[src/rtl/bcd_ex3_pkg.sv]
// Shared definitions for the multi-digit BCD code converter: mode codes,
// FSM state encoding and BCD digit constants.
package bcd_ex3_pkg;

   localparam logic [1:0] MODE_EX3       = 2'd0;
   localparam logic [1:0] MODE_NINES     = 2'd1;
   localparam logic [1:0] MODE_EX3_NINES = 2'd2;
   localparam logic [1:0] MODE_TENS      = 2'd3;

   localparam logic [3:0] BCD_MAX    = 4'd9;
   localparam logic [3:0] EX3_OFFSET = 4'd3;
   localparam logic [3:0] DIGIT_BAD  = 4'hF;
   localparam logic [3:0] TENS_WRAP  = 4'd10;

   typedef enum logic [1:0] {
      ST_IDLE = 2'd0,
      ST_CONV = 2'd1,
      ST_DONE = 2'd2
   } state_t;

endpackage

[src/rtl/bcd_digit_xlat.sv]
// Single-digit BCD translator: excess-3, 9's complement, excess-3 of the
// 9's complement, or one stage of a 10's-complement decimal carry chain.
module bcd_digit_xlat
   import bcd_ex3_pkg::*;
(
   input  logic [3:0] d,
   input  logic [1:0] mode,
   input  logic       cin,
   output logic [3:0] q,
   output logic       cout,
   output logic       bad
);

   logic [3:0] t;

   always_comb begin
      bad  = (d > BCD_MAX);
      q    = DIGIT_BAD;
      cout = 1'b0;
      t    = BCD_MAX - d + {3'b000, cin};
      // An invalid digit leaves q at DIGIT_BAD and kills the carry chain.
      if (!bad) begin
         case (mode)
            MODE_EX3:       q = d + EX3_OFFSET;
            MODE_NINES:     q = BCD_MAX - d;
            MODE_EX3_NINES: q = ~(d + EX3_OFFSET);
            MODE_TENS: begin
               if (t == TENS_WRAP) begin
                  q    = 4'd0;
                  cout = 1'b1;
               end else begin
                  q    = t;
               end
            end
            default:        q = DIGIT_BAD;
         endcase
      end
   end

endmodule

[src/rtl/bcd_ex3_seq_converter.sv]
// Multi-digit BCD converter: captures a packed word over valid/ready and
// translates it one digit per clock, least-significant digit first.
//
//   state   | meaning
//   --------+-----------------------------------------------------------
//   ST_IDLE | waiting for a word, in_ready high
//   ST_CONV | translating digit idx into out_data, NDIGITS cycles
//   ST_DONE | result presented with out_valid, held until out_ready
module bcd_ex3_seq_converter
   import bcd_ex3_pkg::*;
#(
   parameter int NDIGITS = 4
) (
   input  logic                   clk,
   input  logic                   rst,
   input  logic                   in_valid,
   output logic                   in_ready,
   input  logic [4*NDIGITS-1:0]   in_bcd,
   input  logic [1:0]             in_mode,
   output logic                   out_valid,
   input  logic                   out_ready,
   output logic [4*NDIGITS-1:0]   out_data,
   output logic                   out_err,
   output logic                   out_carry
);

   localparam int W     = 4 * NDIGITS;
   localparam int IDX_W = (NDIGITS > 1) ? $clog2(NDIGITS) : 1;
   localparam logic [IDX_W-1:0] LAST_IDX = IDX_W'(NDIGITS - 1);

   state_t           state;
   logic [W-1:0]     word_q;
   logic [1:0]       mode_q;
   logic [IDX_W-1:0] idx;
   logic             carry;

   logic [3:0]       d_cur;
   logic [3:0]       q_cur;
   logic             cout_cur;
   logic             bad_cur;

   always_comb begin
      d_cur = 4'd0;
      for (int i = 0; i < NDIGITS; i++) begin
         if (idx == IDX_W'(i)) d_cur = word_q[4*i +: 4];
      end
   end

   bcd_digit_xlat u_xlat (
      .d    (d_cur),
      .mode (mode_q),
      .cin  (carry),
      .q    (q_cur),
      .cout (cout_cur),
      .bad  (bad_cur)
   );

   assign in_ready  = (state == ST_IDLE);
   // Non-TENS words start with carry 0 and the translator never raises it.
   assign out_carry = carry;

   always_ff @(posedge clk) begin
      if (rst) begin
         state     <= ST_IDLE;
         word_q    <= '0;
         mode_q    <= MODE_EX3;
         idx       <= '0;
         carry     <= 1'b0;
         out_valid <= 1'b0;
         out_data  <= '0;
         out_err   <= 1'b0;
      end else begin
         case (state)
            ST_IDLE: begin
               if (in_valid) begin
                  word_q  <= in_bcd;
                  mode_q  <= in_mode;
                  out_err <= 1'b0;
                  carry   <= (in_mode == MODE_TENS);
                  idx     <= '0;
                  state   <= ST_CONV;
               end
            end
            ST_CONV: begin
               for (int i = 0; i < NDIGITS; i++) begin
                  if (idx == IDX_W'(i)) out_data[4*i +: 4] <= q_cur;
               end
               if (bad_cur) out_err <= 1'b1;
               carry <= cout_cur;
               if (idx == LAST_IDX) begin
                  idx       <= '0;
                  out_valid <= 1'b1;
                  state     <= ST_DONE;
               end else begin
                  idx <= idx + 1'b1;
               end
            end
            ST_DONE: begin
               if (out_ready) begin
                  out_valid <= 1'b0;
                  state     <= ST_IDLE;
               end
            end
            default: begin
               out_valid <= 1'b0;
               state     <= ST_IDLE;
            end
         endcase
      end
   end

endmodule

[config.mk]
export PLATFORM = asap7
export DESIGN_NAME = bcd_ex3_seq_converter
export DESIGN_NICKNAME = d
export VERILOG_FILES = /design/src/rtl/bcd_ex3_pkg.sv /design/src/rtl/bcd_digit_xlat.sv /design/src/rtl/bcd_ex3_seq_converter.sv
export SDC_FILE = /design/constraint.sdc
export NUM_CORES = 1
export LEC_CHECK = 0
export BUFFER_PORTS_ARGS = -buffer_cell BUFx2_ASAP7_75t_R
export CAP_MARGIN = 20
export CELL_PAD_IN_SITES_DETAIL_PLACEMENT = 1
export CELL_PAD_IN_SITES_GLOBAL_PLACEMENT = 2
export CORE_MARGIN = 1.2
export CORE_UTILIZATION = 34
export CORNER = BC
export CTS_CLUSTER_DIAMETER = 50
export DETAILED_ROUTE_END_ITERATION = 10
export PLACE_DENSITY = 0.8
export SYNTH_ARGS = -nofsm -noshare
export SYNTH_HDL_FRONTEND = slang
export SYNTH_SLANG_ARGS = --single-unit
[constraint.sdc]
# times in ps, capacitances in fF
create_clock -name clk -period 193 [get_ports clk]
set_input_delay 9.65 -clock clk [delete_from_list [all_inputs] [get_ports clk]]
set_output_delay 9.65 -clock clk [all_outputs]
set_load 0.5 [all_outputs]
[asap7_excerpts/config.mk]
# Some lines of asap7/config.mk
# A value set with ?= is a default, which the design's own settings replace.
export DONT_USE_CELLS          = *x1p*_ASAP7* *xp*_ASAP7*
export DONT_USE_CELLS          += SDF* ICG*
export IO_PLACER_H             ?= M4
export IO_PLACER_V             ?= M5
export PLACE_DENSITY ?= 0.60
export MIN_ROUTING_LAYER       ?= M2
export MIN_CLK_ROUTING_LAYER   ?= M4
export MAX_ROUTING_LAYER       ?= M7
[asap7_excerpts/tech.lef]
# Some lines of asap7/lef/asap7_tech_1x_201209.lef
LAYER M1
  TYPE ROUTING ;
  DIRECTION VERTICAL ;
  PITCH 0.036 ;
  WIDTH 0.018 ;
END M1
LAYER M2
  TYPE ROUTING ;
  DIRECTION HORIZONTAL ;
  WIDTH 0.018 ;
  PITCH 0.045 0.036 ;
END M2
LAYER M3
  TYPE ROUTING ;
  DIRECTION VERTICAL ;
  PITCH 0.036 ;
  WIDTH 0.018 ;
END M3
LAYER M4
  TYPE ROUTING ;
  DIRECTION HORIZONTAL ;
  PITCH 0.048 ;
  WIDTH 0.024 ;
END M4
LAYER M5
  TYPE ROUTING ;
  DIRECTION VERTICAL ;
  PITCH 0.048 ;
  WIDTH 0.024 ;
END M5
LAYER M6
  TYPE ROUTING ;
  DIRECTION HORIZONTAL ;
  PITCH 0.064 ;
  WIDTH 0.032 ;
END M6
LAYER M7
  TYPE ROUTING ;
  DIRECTION VERTICAL ;
  PITCH 0.064 ;
  WIDTH 0.032 ;
  TYPE ROUTING ;
  DIRECTION VERTICAL ;
END M7
# Some lines of asap7/lef/asap7sc7p5t_28_R_1x_220121a.lef
SITE asap7sc7p5t
  CLASS CORE ;
  SIZE 0.054 BY 0.270 ;
END asap7sc7p5t
[asap7_excerpts/setRC.tcl]
# Some lines of asap7/setRC.tcl
# kohm/um and fF/um, for estimates until the routed wires are extracted.
set_layer_rc -layer M2 -resistance 4.62311E-02 -capacitance 1.84542E-01
set_layer_rc -layer M3 -resistance 3.63251E-02 -capacitance 1.53955E-01
set_layer_rc -layer M4 -resistance 2.03083E-02 -capacitance 1.89434E-01
set_layer_rc -layer M5 -resistance 1.93005E-02 -capacitance 1.71593E-01
set_layer_rc -layer M6 -resistance 1.18619E-02 -capacitance 1.76146E-01
set_layer_rc -layer M7 -resistance 1.25311E-02 -capacitance 1.47030E-01
set_wire_rc -signal -resistance 3.23151E-02 -capacitance 1.73323E-01
set_wire_rc -clock -resistance 5.13971E-02 -capacitance 1.44549E-01
[asap7_excerpts/cells.lib]
/* Parts of the Liberty data used for synthesis and timing (excerpt, values as in the source). It
   holds, for a selection of cell families, the type with the most instances after synthesis (run
   1). It also covers part of the worst setup path after layout (run 1). Delay tables are given for
   some arcs of that path, cut to the rows and columns near its slews and loads. Of an arc's
   conditions, only those that set its delay on the path are kept. Units and nominal conditions, the
   same in each file, are given once. Other cells, attributes and tables are omitted. */
/* asap7/lib/NLDM/asap7sc7p5t_AO_RVT_FF_nldm_211120.lib.gz */
library (asap7sc7p5t_AO_RVT_FF_nldm_211120) {
  delay_model : table_lookup;
  capacitive_load_unit (1,ff);
  leakage_power_unit : "1pW";
  time_unit : "1ps";
  voltage_unit : "1V";
  input_threshold_pct_fall : 50;
  input_threshold_pct_rise : 50;
  nom_temperature : 0;
  nom_voltage : 0.77;
  output_threshold_pct_fall : 50;
  output_threshold_pct_rise : 50;
  slew_lower_threshold_pct_fall : 10;
  slew_lower_threshold_pct_rise : 10;
  slew_upper_threshold_pct_fall : 90;
  slew_upper_threshold_pct_rise : 90;
  operating_conditions (PVT_0P77V_0C) {
    process : 1;
    temperature : 0;
    voltage : 0.77;
  }
  lu_table_template (delay_template_7x7_x1) {
    variable_1 : input_net_transition;
    variable_2 : total_output_net_capacitance;
  }
  cell (AO21x1_ASAP7_75t_R) {
    area : 0.08748;
    leakage_power () {
      value : 82.0151;
    }
    pin (Y) {
      direction : output;
      function : "(A1 * A2) + (B)";
      max_capacitance : 46.08;
    }
    pin (A1) {
      direction : input;
      capacitance : 0.620008;
      rise_capacitance : 0.620008;
      fall_capacitance : 0.611597;
    }
    pin (A2) {
      direction : input;
      capacitance : 0.634173;
      rise_capacitance : 0.634173;
      fall_capacitance : 0.634001;
    }
    pin (B) {
      direction : input;
      capacitance : 0.634463;
      rise_capacitance : 0.626818;
      fall_capacitance : 0.634463;
    }
  }
  cell (AO31x2_ASAP7_75t_R) {
    area : 0.23328;
    pin (Y) {
      direction : output;
      function : "(A1 * A2 * A3) + (B)";
      max_capacitance : 92.16;
      timing () {
        related_pin : "B";
        timing_sense : positive_unate;
        timing_type : combinational;
        when : "(A1 * A2 * !A3)";
        cell_fall (delay_template_7x7_x1) {
          index_1 ("5, 10, 20, 40");
          index_2 ("2.88, 5.76");
          values ( \
            "16.7646, 20.5814", \
            "18.3179, 22.2079", \
            "21.2058, 25.0431", \
            "25.4902, 29.376" \
          );
        }
      }
    }
    pin (A1) {
      direction : input;
      capacitance : 1.23661;
      rise_capacitance : 1.22024;
      fall_capacitance : 1.23661;
    }
    pin (A2) {
      direction : input;
      capacitance : 1.15767;
      rise_capacitance : 1.15767;
      fall_capacitance : 1.15603;
    }
    pin (A3) {
      direction : input;
      capacitance : 1.1476;
      rise_capacitance : 1.1476;
      fall_capacitance : 1.14603;
    }
    pin (B) {
      direction : input;
      capacitance : 0.995971;
      rise_capacitance : 0.995971;
      fall_capacitance : 0.99529;
    }
  }
}
/* asap7/lib/NLDM/asap7sc7p5t_INVBUF_RVT_FF_nldm_220122.lib.gz */
library (asap7sc7p5t_INVBUF_RVT_FF_nldm_211120) {
  lu_table_template (delay_template_7x7_x1) {
    variable_1 : input_net_transition;
    variable_2 : total_output_net_capacitance;
  }
  cell (BUFx6f_ASAP7_75t_R) {
    area : 0.1458;
    pin (Y) {
      direction : output;
      function : "A";
      max_capacitance : 184.32;
      timing () {
        related_pin : "A";
        timing_sense : positive_unate;
        timing_type : combinational;
        cell_rise (delay_template_7x7_x1) {
          index_1 ("20, 40, 80");
          index_2 ("5.76, 11.52, 23.04, 46.08");
          values ( \
            "17.0001, 19.9247, 25.3504, 35.7968", \
            "20.5212, 23.5191, 28.9429, 39.4394", \
            "25.1298, 28.2278, 33.6601, 44.03" \
          );
        }
      }
    }
    pin (A) {
      direction : input;
      capacitance : 1.33316;
      rise_capacitance : 1.33316;
      fall_capacitance : 1.32962;
    }
  }
  cell (INVx1_ASAP7_75t_R) {
    area : 0.04374;
    leakage_power () {
      value : 32.6162;
    }
    pin (Y) {
      direction : output;
      function : "!A";
      max_capacitance : 46.08;
    }
    pin (A) {
      direction : input;
      capacitance : 0.683716;
      rise_capacitance : 0.683678;
      fall_capacitance : 0.683716;
    }
  }
}
/* asap7/lib/NLDM/asap7sc7p5t_OA_RVT_FF_nldm_211120.lib.gz */
library (asap7sc7p5t_OA_RVT_FF_nldm_211120) {
  lu_table_template (delay_template_7x7_x1) {
    variable_1 : input_net_transition;
    variable_2 : total_output_net_capacitance;
  }
  cell (OA211x2_ASAP7_75t_R) {
    area : 0.11664;
    leakage_power () {
      value : 109.87;
    }
    pin (Y) {
      direction : output;
      function : "(A1 * B * C) + (A2 * B * C)";
      max_capacitance : 92.16;
    }
    pin (A1) {
      direction : input;
      capacitance : 0.541166;
      rise_capacitance : 0.536639;
      fall_capacitance : 0.541166;
    }
    pin (A2) {
      direction : input;
      capacitance : 0.570419;
      rise_capacitance : 0.570067;
      fall_capacitance : 0.570419;
    }
    pin (B) {
      direction : input;
      capacitance : 0.437017;
      rise_capacitance : 0.437017;
      fall_capacitance : 0.430291;
    }
    pin (C) {
      direction : input;
      capacitance : 0.447261;
      rise_capacitance : 0.447261;
      fall_capacitance : 0.439142;
    }
  }
  cell (OA31x2_ASAP7_75t_R) {
    area : 0.2187;
    pin (Y) {
      direction : output;
      function : "(A1 * B1) + (A2 * B1) + (A3 * B1)";
      max_capacitance : 92.16;
      timing () {
        related_pin : "A1";
        timing_sense : positive_unate;
        timing_type : combinational;
        cell_fall (delay_template_7x7_x1) {
          index_1 ("10, 20");
          index_2 ("1.44, 2.88, 5.76");
          values ( \
            "18.1706, 20.693, 24.8834", \
            "19.7821, 22.313, 26.4907" \
          );
        }
      }
    }
    pin (A1) {
      direction : input;
      capacitance : 0.976859;
      rise_capacitance : 0.958731;
      fall_capacitance : 0.976859;
    }
    pin (A2) {
      direction : input;
      capacitance : 0.981166;
      rise_capacitance : 0.965254;
      fall_capacitance : 0.981166;
    }
    pin (A3) {
      direction : input;
      capacitance : 1.15869;
      rise_capacitance : 1.15869;
      fall_capacitance : 1.1571;
    }
    pin (B1) {
      direction : input;
      capacitance : 0.556164;
      rise_capacitance : 0.556164;
      fall_capacitance : 0.54864;
    }
  }
}
/* asap7/lib/NLDM/asap7sc7p5t_SIMPLE_RVT_FF_nldm_211120.lib.gz */
library (asap7sc7p5t_SIMPLE_RVT_FF_nldm_250407) {
  lu_table_template (delay_template_7x7) {
    variable_1 : input_net_transition;
    variable_2 : total_output_net_capacitance;
  }
  cell (NAND2x1_ASAP7_75t_R) {
    area : 0.08748;
    cell_leakage_power : 73.0228;
    leakage_power () {
      value : 73.0228;
    }
    pin (Y) {
      direction : output;
      function : "(!A) + (!B)";
      max_capacitance : 46.08;
      timing () {
        related_pin : "A";
        timing_sense : negative_unate;
        timing_type : combinational;
        cell_fall (delay_template_7x7) {
          index_1 ("5, 10, 20");
          index_2 ("0.72, 1.44");
          values ( \
            "5.66927, 7.16922", \
            "6.52672, 8.19198", \
            "7.63134, 9.55224" \
          );
        }
      }
    }
    pin (A) {
      direction : input;
      capacitance : 1.07898;
      rise_capacitance : 1.07898;
      fall_capacitance : 1.04531;
    }
    pin (B) {
      direction : input;
      capacitance : 1.08055;
      rise_capacitance : 1.07894;
      fall_capacitance : 1.08055;
    }
  }
  cell (OR4x1_ASAP7_75t_R) {
    area : 0.10206;
    pin (Y) {
      direction : output;
      function : "(A) + (B) + (C) + (D)";
      max_capacitance : 46.08;
      timing () {
        related_pin : "A";
        timing_sense : positive_unate;
        timing_type : combinational;
        cell_fall (delay_template_7x7) {
          index_1 ("20, 40");
          index_2 ("0.72, 1.44, 2.88");
          values ( \
            "25.4538, 28.3186, 33.0125", \
            "30.3312, 33.297, 38.0753" \
          );
        }
      }
    }
    pin (A) {
      direction : input;
      capacitance : 0.65693;
      rise_capacitance : 0.65693;
      fall_capacitance : 0.65538;
    }
    pin (B) {
      direction : input;
      capacitance : 0.613645;
      rise_capacitance : 0.602144;
      fall_capacitance : 0.613645;
    }
    pin (C) {
      direction : input;
      capacitance : 0.612334;
      rise_capacitance : 0.599666;
      fall_capacitance : 0.612334;
    }
    pin (D) {
      direction : input;
      capacitance : 0.630443;
      rise_capacitance : 0.61667;
      fall_capacitance : 0.630443;
    }
  }
}
/* asap7/lib/NLDM/asap7sc7p5t_SEQ_RVT_FF_nldm_220123.lib */
library (asap7sc7p5t_SEQ_RVT_FF_nldm_220123) {
  lu_table_template (delay_template_7x7) {
    variable_1 : input_net_transition;
    variable_2 : total_output_net_capacitance;
  }
  cell (DFFHQNx1_ASAP7_75t_R) {
    area : 0.2916;
    leakage_power () {
      value : 150.698;
    }
    pin (QN) {
      direction : output;
      function : "IQN";
      max_capacitance : 46.08;
      timing () {
        related_pin : "CLK";
        timing_sense : non_unate;
        timing_type : rising_edge;
        cell_rise (delay_template_7x7) {
          index_1 ("20, 40");
          index_2 ("0.72, 1.44, 2.88");
          values ( \
            "37.8917, 41.225, 46.6707", \
            "41.5975, 44.9369, 50.3807" \
          );
        }
      }
    }
    pin (CLK) {
      direction : input;
      capacitance : 0.52201;
      rise_capacitance : 0.517449;
      fall_capacitance : 0.52201;
    }
    pin (D) {
      direction : input;
      capacitance : 0.62135;
      rise_capacitance : 0.62135;
      fall_capacitance : 0.619256;
    }
    ff (IQN,IQNN) {
      clocked_on : "CLK";
      next_state : "!D";
    }
  }
}
== Word level (Yosys, flattened, before mapping) ==
Index checks and enable logic that the tools add are counted.

* $add $sub $neg: 4
* Magnitude comparators: 1
* Equal/unequal tests: 14
* Muxes and demuxes: 25
* Bitwise gates (word level): 2
* Reduce and logical (&&, ||, !) cells: 13

{| class="wikitable"
|+ Operator list
! operator !! count
|-
| 4-bit 2-to-1 mux || 6
|-
| 4-bit case mux with 4 select lines || 1
|-
| 2-bit == test, second input constant || 6
|-
| 2-bit AND reduction || 6
|-
| 2-bit 2-to-1 mux || 5
|-
| 3-bit AND reduction || 3
|-
| 1-bit 2-to-1 mux || 8
|-
| 2-bit inequality test, second input constant || 4
|-
| 2-bit by 1-bit == test with 1-bit output, second input constant || 3
|-
| 2-bit logical NOT || 3
|-
| 2-bit case mux with 3 select lines || 1
|-
| 4-bit by 1-bit adder with 4-bit output || 1
|-
| 4-bit by 2-bit adder with 4-bit output, second input constant || 1
|-
| 4-bit == test, second input constant || 1
|-
| 4-bit greater-than comparator, second input constant || 1
|-
| 4-bit NOT || 1
|-
| 1-bit case mux with 2 select lines || 2
|-
| 2-bit case mux with 2 select lines || 1
|-
| 4-bit subtractor, first input constant || 1
|-
| 1-bit case mux with 3 select lines || 1
|-
| 2-bit by 1-bit adder with 2-bit output, second input constant || 1
|-
| 2-bit nonzero test || 1
|-
| 1-bit NOT || 1
|}

* Register bits: 41
* Output and inout bits: 20

== Logic depth before layout (Yosys ltp) ==
Gate-level depths: netlist (run 1).

* Depth after elaboration: 12
* Depth in mapped cells: 8
* Depth with buffers taken out: 6

== Hierarchy ==
Synthesis (run 1) repeated with hierarchy kept, for this count alone.

* Cells, all modules: 259
* Area, all modules: 32.513 um2

{| class="wikitable"
|+ By module, submodules not included
! module !! instances !! cells each !! area an instance (um2)
|-
| bcd_ex3_seq_converter || 1 || 202 || 26.871
|-
| bcd_digit_xlat || 1 || 57 || 5.642
|}

== Least setup slack after synthesis (run 1) ==
No wires, ideal clock.

* Path type: flip-flop to flip-flop
* Start point: register idx[1]
* End point: register out_data[13]
* Arrival time: 204.6 ps
* Required time: 184.5 ps
* Path slack: -20.0 ps
* Stages on the path, launching flop included: 9
* Buffers on the path: 2
* Cell sequence: DFFHQNx1 BUFx6f BUFx12f AND2x4 AOI211x1 OR4x1 OA211x2 AO31x2 OA31x2

* Word-level cells in the longest chain between the ends: 11
* Elaborated cells on any way between the ends: 18
* Classes of those cells: 3 x add/sub; 1 x order compare; 4 x eq/ne; 7 x mux; 1 x bitwise; 2 x reduce/logical

{| class="wikitable"
|+ Ends and longest elaborated chain
! what !! RTL line !! RTL
|-
| start: declaration || bcd_ex3_seq_converter.sv:34 || <nowiki>logic [IDX_W-1:0] idx;</nowiki>
|-
| start signal: assignment || bcd_ex3_seq_converter.sv:95 || <nowiki>idx <= idx + 1'b1;</nowiki>
|-
| 2-bit logical NOT || bcd_ex3_seq_converter.sv:45 || <nowiki>if (idx == IDX_W'(i)) d_cur = word_q[4*i +: 4];</nowiki>
|-
| 4-bit 2-to-1 mux (4 in series) || bcd_ex3_seq_converter.sv:45 ||
|-
| 4-bit subtractor || bcd_digit_xlat.sv:20, bcd_digit_xlat.sv:25 ||
|-
| 4-bit by 1-bit adder with 4-bit output || bcd_digit_xlat.sv:20 || <nowiki>t = BCD_MAX - d + {3'b000, cin};</nowiki>
|-
| 4-bit == test || bcd_digit_xlat.sv:28 || <nowiki>if (t == TENS_WRAP) begin</nowiki>
|-
| 4-bit 2-to-1 mux || bcd_digit_xlat.sv:28 ||
|-
| 4-bit case mux with 4 select lines || bcd_digit_xlat.sv:23 || <nowiki>case (mode)</nowiki>
|-
| 4-bit 2-to-1 mux || bcd_digit_xlat.sv:22 || <nowiki>if (!bad) begin</nowiki>
|-
| end signal: indexed assignment || bcd_ex3_seq_converter.sv:86 || <nowiki>if (idx == IDX_W'(i)) out_data[4*i +: 4] <= q_cur;</nowiki>
|-
| end: declaration || bcd_ex3_seq_converter.sv:22 || <nowiki>output logic [4*NDIGITS-1:0] out_data,</nowiki>
|}

Parallel ways exist; a longest one is shown, timed or not.
A chain may end at the register's enable or synchronous reset.

== Worst setup path in the final report (run 1) ==
* Start point: register idx[1]
* End point: register out_data[1]

* Word-level cells in the longest chain between the ends: 11
* Elaborated cells on any way between the ends: 18
* Classes of those cells: 3 x add/sub; 1 x order compare; 4 x eq/ne; 7 x mux; 1 x bitwise; 2 x reduce/logical

{| class="wikitable"
|+ Ends and longest elaborated chain
! what !! RTL line
|-
| 2-bit logical NOT || bcd_ex3_seq_converter.sv:45, bcd_ex3_seq_converter.sv:86
|-
| 4-bit 2-to-1 mux (4 in series) || bcd_ex3_seq_converter.sv:45
|-
| 4-bit subtractor || bcd_digit_xlat.sv:20, bcd_digit_xlat.sv:25
|-
| 4-bit by 1-bit adder with 4-bit output || bcd_digit_xlat.sv:20
|-
| 4-bit == test || bcd_digit_xlat.sv:28
|-
| 4-bit 2-to-1 mux || bcd_digit_xlat.sv:28
|-
| 4-bit case mux with 4 select lines || bcd_digit_xlat.sv:23
|-
| 4-bit 2-to-1 mux || bcd_digit_xlat.sv:22
|}

Parallel ways exist; a longest one is shown, timed or not.

== The excerpt's cells in the synthesized netlist (run 1) ==
{| class="wikitable"
|+ Cells by type
! library cell !! count !! total area (um2)
|-
| DFFHQNx1 || 41 || 11.956
|-
| OA211x2 || 30 || 3.499
|-
| INVx1 || 29 || 1.268
|-
| NAND2x1 || 27 || 2.362
|-
| AO21x1 || 16 || 1.400
|-
| OA31x2 || 13 || 2.843
|-
| OR4x1 || 6 || 0.612
|-
| AO31x2 || 2 || 0.467
|-
| BUFx6f || 1 || 0.146
|-
| types not in the excerpt (24) || 101 || 12.145
|-
| all cells || 266 || 36.698
|}

== Cell delays on the worst setup path of the routed design (run 1) ==
Loads are pin plus wire capacitance. Wire resistance can move a delay away from a plain table lookup.

* Path type: flip-flop to flip-flop
* Clock arrival at the launching flip-flop: 40.2 ps

{| class="wikitable"
|+ Arc by arc
! library cell !! pins !! edge in and out !! wire delay to the input (ps) !! slew at the input (ps) !! fanout !! output load (fF) !! cell delay (ps) !! output arrival (ps)
|-
| DFFHQNx1 || CLK to QN || rise to rise || 0.0 || 28.9 || 3 || 2.86 || 48.2 || 88.4
|-
| BUFx6f || A to Y || rise to rise || 0.2 || 26.0 || 7 || 13.60 || 21.3 || 109.8
|-
| NAND2x1 || A to Y || rise to fall || 1.0 || 18.7 || 1 || 0.71 || 7.4 || 118.3
|-
| OA211x2 || C to Y || fall to fall || 0.1 || 9.6 || 8 || 8.18 || 38.1 || 156.5
|-
| OR4x1 || A to Y || fall to fall || 2.5 || 30.9 || 2 || 1.56 || 31.4 || 190.4
|-
| OA211x2 || C to Y || fall to fall || 0.2 || 15.1 || 1 || 1.17 || 29.8 || 220.3
|-
| AO31x2 || B to Y || fall to fall || 0.1 || 10.4 || 4 || 4.37 || 20.2 || 240.7
|-
| OA31x2 || A1 to Y || fall to fall || 0.4 || 14.8 || 1 || 0.80 || 17.8 || 258.8
|}

* Arrival time: 258.9 ps
* Required time: 232.2 ps
* Path slack: -26.7 ps

==> results of run 1 <==
## flip-flops by register name, summed over array words and instances (netlist names)
register,cells
idx,2
mode_q,2
out_carry,1
out_data,16
out_err,1
out_valid,1
state,2
word_q,16
## metrics by stage
step           std cells  hold slack [ps]  setup TNS [ps]   util
2_1_floorplan        266             17.5            -195      -
3_3_place_gp         403             30.8            -298  0.428
3_5_place_dp         403             31.6            -350  0.428
4_1_cts              449           0.0644            -337  0.464
5_1_grt              453             3.75            -463  0.468
6_report             453             4.26            -370  0.468
## layer usage
layer,part of all wire,up-vias
M2,0.40,1535
M3,0.52,100
M5,0.019,0
M7,0,-
M4,0.056,19
M6,0,0
M1,-,1182
## worst reg2reg max path: cells and delay by family (launching register included)
kind | cells | stage delay (ps)
buf+inv | 1 | 21
compound gates | 4 | 107
simple gates | 2 | 42
flops | 1 | 48
## repair_timing
action,4_1_cts,5_1_grt
hold buffers,38,1
setup endpoints to repair,18,18
gates cloned,0,2
resized for setup,2,1
pin swaps,0,16
setup buffers,0,1
endpoints found under the hold margin,19,1
## cell families after synthesis
| group | count (synthesis) |
|---|---|
| and+or+nand+nor | 68 |
| DFF | 41 |
| xor gates and xnor gates | 1 |
| buffers and inverters | 51 |
| AOI/OAI and AO/OA | 105 |
## final cells by class
class | count | area, um^2 | area share
Clock buffer | 8 | 0.831 | 0.0172
Inverter | 30 | 1.41 | 0.0293
Multi-Input combinational cell | 174 | 21.7 | 0.449
Sequential cell | 41 | 12.0 | 0.248
Tap cell | 74 | 2.16 | 0.0448
Timing Repair Buffer | 125 | 10.1 | 0.210
Timing Repair inverter | 1 | 0.0875 | 0.00181
## path summary, 6_finish.rpt
path | from | end | slack (ps) | depth (start not counted)
worst min-delay path | rst | out_carry | 4 | 3
worst min register to register | out_valid | out_valid | 48 | 2
worst max-delay path | idx[1] | out_data[1] | -27 | 7
worst max register to register | idx[1] | out_data[1] | -27 | 7
## power groups by stage
stage	clock network (W)	registers (W)	logic (W)
global placement	0	0.000373	0.000272
global route	0.000214	0.000362	0.000311
CTS	0.000205	0.000361	0.000293
detailed placement	0	0.000373	0.000274
floorplan	0	0.000371	0.000205
finish	0.000203	0.000361	0.000298
## layout by cell type (no fill, tap or decap), types with 3 or more instances in the layout
cell,instances
AOI211x1,7
OA211x2,30
DFFHQNx1,41
OR3x1,9
BUFx6f,6
AND3x1,4
AND2x4,4
AOI21x1,14
OAI21x1,3
AND2x2,9
AO211x2,7
OR4x1,6
AO21x1,15
BUFx3,38
INVx1,29
NAND2x1,27
OA31x2,13
BUFx2,86
OA21x2,5
==> impl_metrics.ini, run 1 <==
[critical_path]
start_kind = flip-flop
cp_top_family = compound AO/OA/AOI/OAI gates
crit_arrival_ps = 259
max_stage_delay_ps = 48
required_ps = 232
cp_common_cell = OA211x2
slowest_stage = DFFHQNx1
cp-end-kind = flip-flop
path_buf_inv = 1
critPathKind = reg -> reg
critPathMaxFanout = 8
crit_chain = BUFx6f -> NAND2x1 -> OA211x2 -> OR4x1 -> OA211x2 -> AO31x2 -> OA31x2

[power_and_ir_drop]
combPwrFrac = 0.346
pwr-share-clk = 0.235
seqPwrFrac = 0.419
p_switching_w = 0.000263
internal-power_w = 0.000599
total_leakage_power_nw = 31.5
switching_share = 0.305
power_w = 0.000862
power.density_nw_per_um2 = 17900
ir_drop_mv = 5.17

[global_routing]
grt_pass1_wl_um = 1390
grt_max_degree = 34
grt_pass1_vias = 2945
use_m3 = 0.140
grt_busiest_layer = M3
grtUsagem4 = 0.0193
use_m2 = 0.135
grt.overflow.total = 0
grtUsageTotal = 0.0639

[yosys]
synth_cells = 266
synthesis.area_um2 = 36.7
yosysMostFrequentCell = DFFHQNx1
synthXorXnorAreaFrac = 0.00437
synth_area_leaders = DFFHQNx1, OA211x2, OA31x2, NAND2x1, AO211x2
async_reset_ff_frac = 0
synth-compound-area-share = 0.407
yosysWarnings = 1
synth_top_area_share = 0.326
synthAdderAreaFrac = 0
syn_area_per_cell_um2 = 0.138
syn-num-nets = 288
ys_ff_latch = 41
synthTopCellsByCount = DFFHQNx1, OA211x2, INVx1
synth_ff_type = DFFHQNx1
synth_comb_area_leader = compound AO/OA/AOI/OAI gates
yosysTopAreaCell = DFFHQNx1
synthDistinctLibCells = 33
ys_seq_area_frac = 0.326
synth-simple-area-share = 0.170

[placement]
io_buffers = 41
routabilityCongestion = 0.585
dpl-instance-area_um2 = 44.1
hpwl_um = 628
pre_cts_slack_ps = -24.4

[clock_network]
cts_buffers = 5
insertion_delay_ps = 40
clk_path_buf_depth = 2
cts_tree = built
clockRootBuffer = BUFx2
clkSlewWorstSetupHoldPaths_ps = 29
cts_sinks = 41
htree_levels = 2

[drt]
vias_per_cell = 6.26
avgRoutedWirePerCell_um = 1.85
vias = 2836
drc = 0
drtAntennaViolNets = 0
m4_length_um = 47
wl_m2_um = 338
totalWireLength_um = 839
drtPass1Iterations = 3
drt_iter0_drc = 47
wl_m3_um = 437

[cells_and_area]
fillers = 706
final_area_um2 = 48.2
drive_gt1_frac = 0.565
syn_to_final_growth_pct = 31.4
n_antenna_cell = 0
fin_nets = 400

[sta]
rsz0062_at_grt = true
hold_viol = 0
setup_viol = 18
fmax_mhz = 4550
fin_ws_ps = -26.7
final.min_clock_period_ps = 220
drv_slew = 0
tightestPinTransition_ps = 119
relSlewSlack = 0.629
finalCritPeriodShare = 1.14
finalClockSkew_ps = 4.32

[die]
core_um2 = 103
rows = 37
die_width_um = 12.8
die_y_um = 12.8
initial_core_util = 0.356
dieArea_um2 = 164
ios = 42

[min_path]
worst_hold_path_type = in -> reg

[run]
cap_violations = 0

[outcome]
outcome = finished, violations left
violations = negative setup slack
(Power assumes the default switching activity.)
==> inputs of run 2 (changes only) <==
Settings changed: CORE_MARGIN 1.2 to 1.
==> impl_metrics.ini, run 2 (same netlist as run 1, synthesis figures left out) <==
[outcome]
outcome = finished, violations left
violations = negative setup slack

[die]
die_y_um = 12.4
die_width_um = 12.4
dieArea_um2 = 153
rows = 38
ios = 42
core_um2 = 106
initial_core_util = 0.347

[cells_and_area]
fin_nets = 394
final_cell_count_no_fill = 449
fillers = 696
drive_gt1_frac = 0.558
n_antenna_cell = 0
syn_to_final_growth_pct = 30.0
final_common_cell = BUFx2
final_cell_mix = BUFx2, DFFHQNx1, BUFx3
reg_top3 = out_data x16, word_q x16

[power_and_ir_drop]
total_leakage_power_nw = 30.9
power_w = 0.000871
switching_share = 0.299
pwr-share-clk = 0.253
seqPwrFrac = 0.412
power.density_nw_per_um2 = 18300
combPwrFrac = 0.335
p_switching_w = 0.000260
ir_drop_mv = 3.99
internal-power_w = 0.000610

[drt]
drt_iter0_drc = 48
vias = 2826
drtPass1Iterations = 4
vias_per_cell = 6.29
drc = 0
avgRoutedWirePerCell_um = 1.86
drtAntennaViolNets = 0
totalWireLength_um = 834

[placement]
io_buffers = 41
hpwl_um = 607
placed_cells = 399
routabilityCongestion = 0.576
pre_cts_slack_ps = -22.3

[global_routing]
grt_pass1_vias = 2815
grt.overflow.total = 0
grt_pass1_wl_um = 1340
grt_max_degree = 34
grtUsageTotal = 0.0668

[critical_path]
crit_chain = BUFx6f -> AND2x2 -> AOI211x1 -> OR3x2 -> OA21x2 -> AND3x1 -> OA31x2
crit_arrival_ps = 251
slowest_stage = DFFHQNx1
critPathKind = reg -> reg
cp-end-kind = flip-flop
critPathMaxFanout = 6
max_stage_delay_ps = 47
start_kind = flip-flop
required_ps = 225

[min_path]
worst_hold_path_type = in -> reg

[clock_network]
insertion_delay_ps = 41
clk_path_buf_depth = 2
cts_tree = built
clkSlewWorstSetupHoldPaths_ps = 30
clockRootBuffer = BUFx2
htree_levels = 2
cts_sinks = 41
cts_buffers = 5

[sta]
relSlewSlack = 0.613
setup-tns-final_ps = -322
tightestPinTransition_ps = 124
fmax_mhz = 4580
fin_ws_ps = -25.4
drv_slew = 0
finalCritPeriodShare = 1.13
finalClockSkew_ps = 4.06
rsz0062_at_grt = true
final.min_clock_period_ps = 218
setup_viol = 18
hold_viol = 0

[run]
cap_violations = 0
==> run 2: cell types whose count changed in the layout (fill, tap and decap cells not counted) <==
cell    previous run  this run
BUFx3             38        33
BUFx4f             2         0
AND2x2             9        10
AND2x4             4         3
BUFx12             1         2
BUFx2             86        87
BUFx6f             6         5
==> run 2: timing repair <==
item	4_1_cts	5_1_grt
hold buffers	38	1
setup buffers	1	0
setup endpoints to repair	18	18
gates cloned	0	2
endpoints found under the hold margin	19	1
pin swaps	6	9
resized for setup	1	1
==> run 2: cell type report <==
| cell class | instances | area (um^2) | area share |
|---|---|---|---|
| Clock buffer | 8 | 0.904 | 0.0189 |
| Inverter | 30 | 1.41 | 0.0296 |
| Multi-Input combinational cell | 174 | 21.6 | 0.453 |
| Sequential cell | 41 | 12.0 | 0.251 |
| Tap cell | 76 | 2.22 | 0.0465 |
| Timing Repair Buffer | 119 | 9.52 | 0.200 |
| Timing Repair inverter | 1 | 0.0875 | 0.00183 |
==> run 2: through the flow <==
stage	hold WS (ps)	util	instance area, um^2
finish	3.86	0.451	47.7
global route	5.61	0.451	47.7
CTS	0.0137	0.448	47.4
detailed placement	31.7	0.412	43.6
global placement	31.1	0.412	43.6
floorplan	17.5	-	36.9
==> run 2: power by group through the flow <==
stage	clock network, W	registers (W)	logic [W]
floorplan	0	0.000371	0.000205
global route	0.000228	0.000360	0.000305
finish	0.000220	0.000359	0.000292
global placement	0	0.000371	0.000269
detailed placement	0	0.000371	0.000271
CTS	0.000221	0.000359	0.000289
==> run 2: final timing paths <==
| check | startpoint | to | slack (ps) | cells after the start |
|---|---|---|---|---|
| min | rst | out_carry | 4 | 3 |
| min reg2reg | out_valid | out_valid | 48 | 2 |
| max | idx[1] | out_data[5] | -25 | 7 |
| max reg2reg | idx[1] | out_data[5] | -25 | 7 |
==> run 2: critical path, delay by kind of cell (launching register included) <==
| kind | cells | cell delay [ps] |
|---|---|---|
| AND/OR/NAND/NOR | 3 | 73 |
| AO/OA/AOI/OAI | 3 | 65 |
| flip-flops | 1 | 47 |
| buffers and inverters | 1 | 21 |
==> run 2: routing by layer <==
| metal | track usage | vias up | wire [um] |
|---|---|---|---|
| M6 | 0 | 0 | 0 |
| M2 | 0.145 | 1553 | 344 |
| M4 | 0.0226 | 15 | 51 |
| M1 | - | 1170 | - |
| M3 | 0.145 | 88 | 425 |
| M5 | 0.0109 | 0 | 12 |
| M7 | 0 | - | 0 |
==> inputs of run 3 (changes only) <==
Settings changed: GPL_TIMING_DRIVEN set to 0.
==> impl_metrics.ini, run 3 (same netlist as run 1, synthesis figures left out) <==
[outcome]
outcome = finished, violations left
violations = negative setup slack

[sta]
finalCritPeriodShare = 1.15
whs_ps = 1.91
hold_viol = 0
setup_viol = 18
drv_slew = 0
finalClockSkew_ps = 3.41
fin_ws_ps = -28.1
fmax_mhz = 4520
relSlewSlack = 0.840
final.min_clock_period_ps = 221
tightestPinTransition_ps = 51.2
rsz0062_at_grt = true

[placement]
pre_cts_slack_ps = -33.4
hpwl_um = 603
placed_cells = 382
io_buffers = 40
routabilityCongestion = 0.552

[die]
ios = 42
dieArea_um2 = 153
core_um2 = 106
die_width_um = 12.4
initial_core_util = 0.347
rows = 38
die_y_um = 12.4

[clock_network]
insertion_delay_ps = 40
cts_buffers = 5
cts_tree = built
clockRootBuffer = BUFx2
clk_path_buf_depth = 2
clkSlewWorstSetupHoldPaths_ps = 26
htree_levels = 2
cts_sinks = 41

[power_and_ir_drop]
switching_share = 0.316
ir_drop_mv = 3.71
seqPwrFrac = 0.458
p_switching_w = 0.000249
power.density_nw_per_um2 = 17000
combPwrFrac = 0.345
internal-power_w = 0.000539
pwr-share-clk = 0.198
total_leakage_power_nw = 29.3

[critical_path]
crit_arrival_ps = 253
cp_top_family = compound AO/OA/AOI/OAI gates
critPathKind = reg -> reg
crit_chain = BUFx6f -> INVx8 -> BUFx12f -> AOI211x1 -> OR4x1 -> NAND2x1 -> AO31x2 -> OA31x2
required_ps = 225
start_kind = flip-flop
max_stage_delay_ps = 42
cp-end-kind = flip-flop
path_buf_inv = 3
critPathMaxFanout = 7
slowest_stage = OR4x1

[global_routing]
grt_busiest_layer = M3
grt_pass1_wl_um = 1320
grt_max_degree = 12
grt_pass1_vias = 2840
grt.overflow.total = 0
use_m2 = 0.140
grtUsagem4 = 0.0221
use_m3 = 0.145
grtUsageTotal = 0.0657

[drt]
avgRoutedWirePerCell_um = 1.85
vias_per_cell = 6.31
vias = 2763
drc = 0
totalWireLength_um = 810
drtAntennaViolNets = 0
drt_iter0_drc = 40
drtPass1Iterations = 3

[run]
cap_violations = 0

[cells_and_area]
final_common_cell = BUFx2
final_cell_mix = BUFx2, DFFHQNx1, OA211x2
syn_to_final_growth_pct = 26.6
n_antenna_cell = 0
final_cell_count_no_fill = 438
fin_nets = 383
reg_top3 = out_data x16, word_q x16
drive_gt1_frac = 0.541
post-route-util = 0.439

[min_path]
worst_hold_path_type = in -> reg
run 3: cell types whose count changed in the layout (fill, tap and decap cells not counted), moves of 2 or more:
| cell | before | now |
|---|---|---|
| BUFx3 | 33 | 13 |
| BUFx2 | 87 | 100 |
| BUFx6f | 5 | 2 |
| AND2x2 | 10 | 8 |
| AND2x4 | 3 | 5 |
| BUFx12 | 2 | 0 |
| BUFx12f | 0 | 2 |
run 3: tightest hold or removal path, delay by kind of cell:
kind                   cells  cell delay, ps
buffers and inverters      2              23
AOI/OAI and AO/OA          1              21
run 3: repair_timing:
action,4_1_cts,5_1_grt
hold buffers,32,5
pin swaps,11,8
setup endpoints to repair,18,18
setup buffers,8,3
gates resized for setup,2,1
hold endpoints to repair,23,5
run 3: layer usage:
layer,up-vias,routed length [um]
M7,-,0
M6,0,0
M5,0,10
M4,18,63
M3,100,419
M2,1497,316
M1,1148,-
run 3: metrics by stage:
stage / power [W] / setup TNS [ps] / instance area, um^2
final: 0.000789 / -369 / 46.5
after global routing: 0.000815 / -492 / 46.5
after CTS: 0.000787 / -337 / 45.8
after detailed placement: 0.000618 / -437 / 42.0
after global placement: 0.000616 / -426 / 42.0
after floorplan: 0.000577 / -195 / 36.9
run 3: power groups by stage:
stage          logic (W)  registers, W  clock network, W
5_1_grt         0.000285      0.000363          0.000167
3_5_place_dp    0.000244      0.000373                 0
4_1_cts         0.000268      0.000361          0.000158
3_3_place_gp    0.000243      0.000373                 0
6_report        0.000272      0.000361          0.000156
2_1_floorplan   0.000205      0.000371                 0
run 3: path summary, 6_finish.rpt:
kind / start / endpoint / slack [ps] / cells past startpoint
setup / recovery: idx[1] / out_data[5] / -28 / 8
hold / removal: in_bcd[8] / word_q[8] / 2 / 3
setup reg to reg: idx[1] / out_data[5] / -28 / 8
hold reg to reg: out_valid / out_valid / 48 / 2
run 3: cell type report:
type,instances,area [um^2]
Inverter,30,1.41
Clock buffer,8,0.583
Sequential cell,41,12.0
Multi-Input combinational cell,174,21.6
Buffer,21,2.03
Timing Repair Buffer,88,6.63
Fill cell,678,59.4
Tap cell,76,2.22
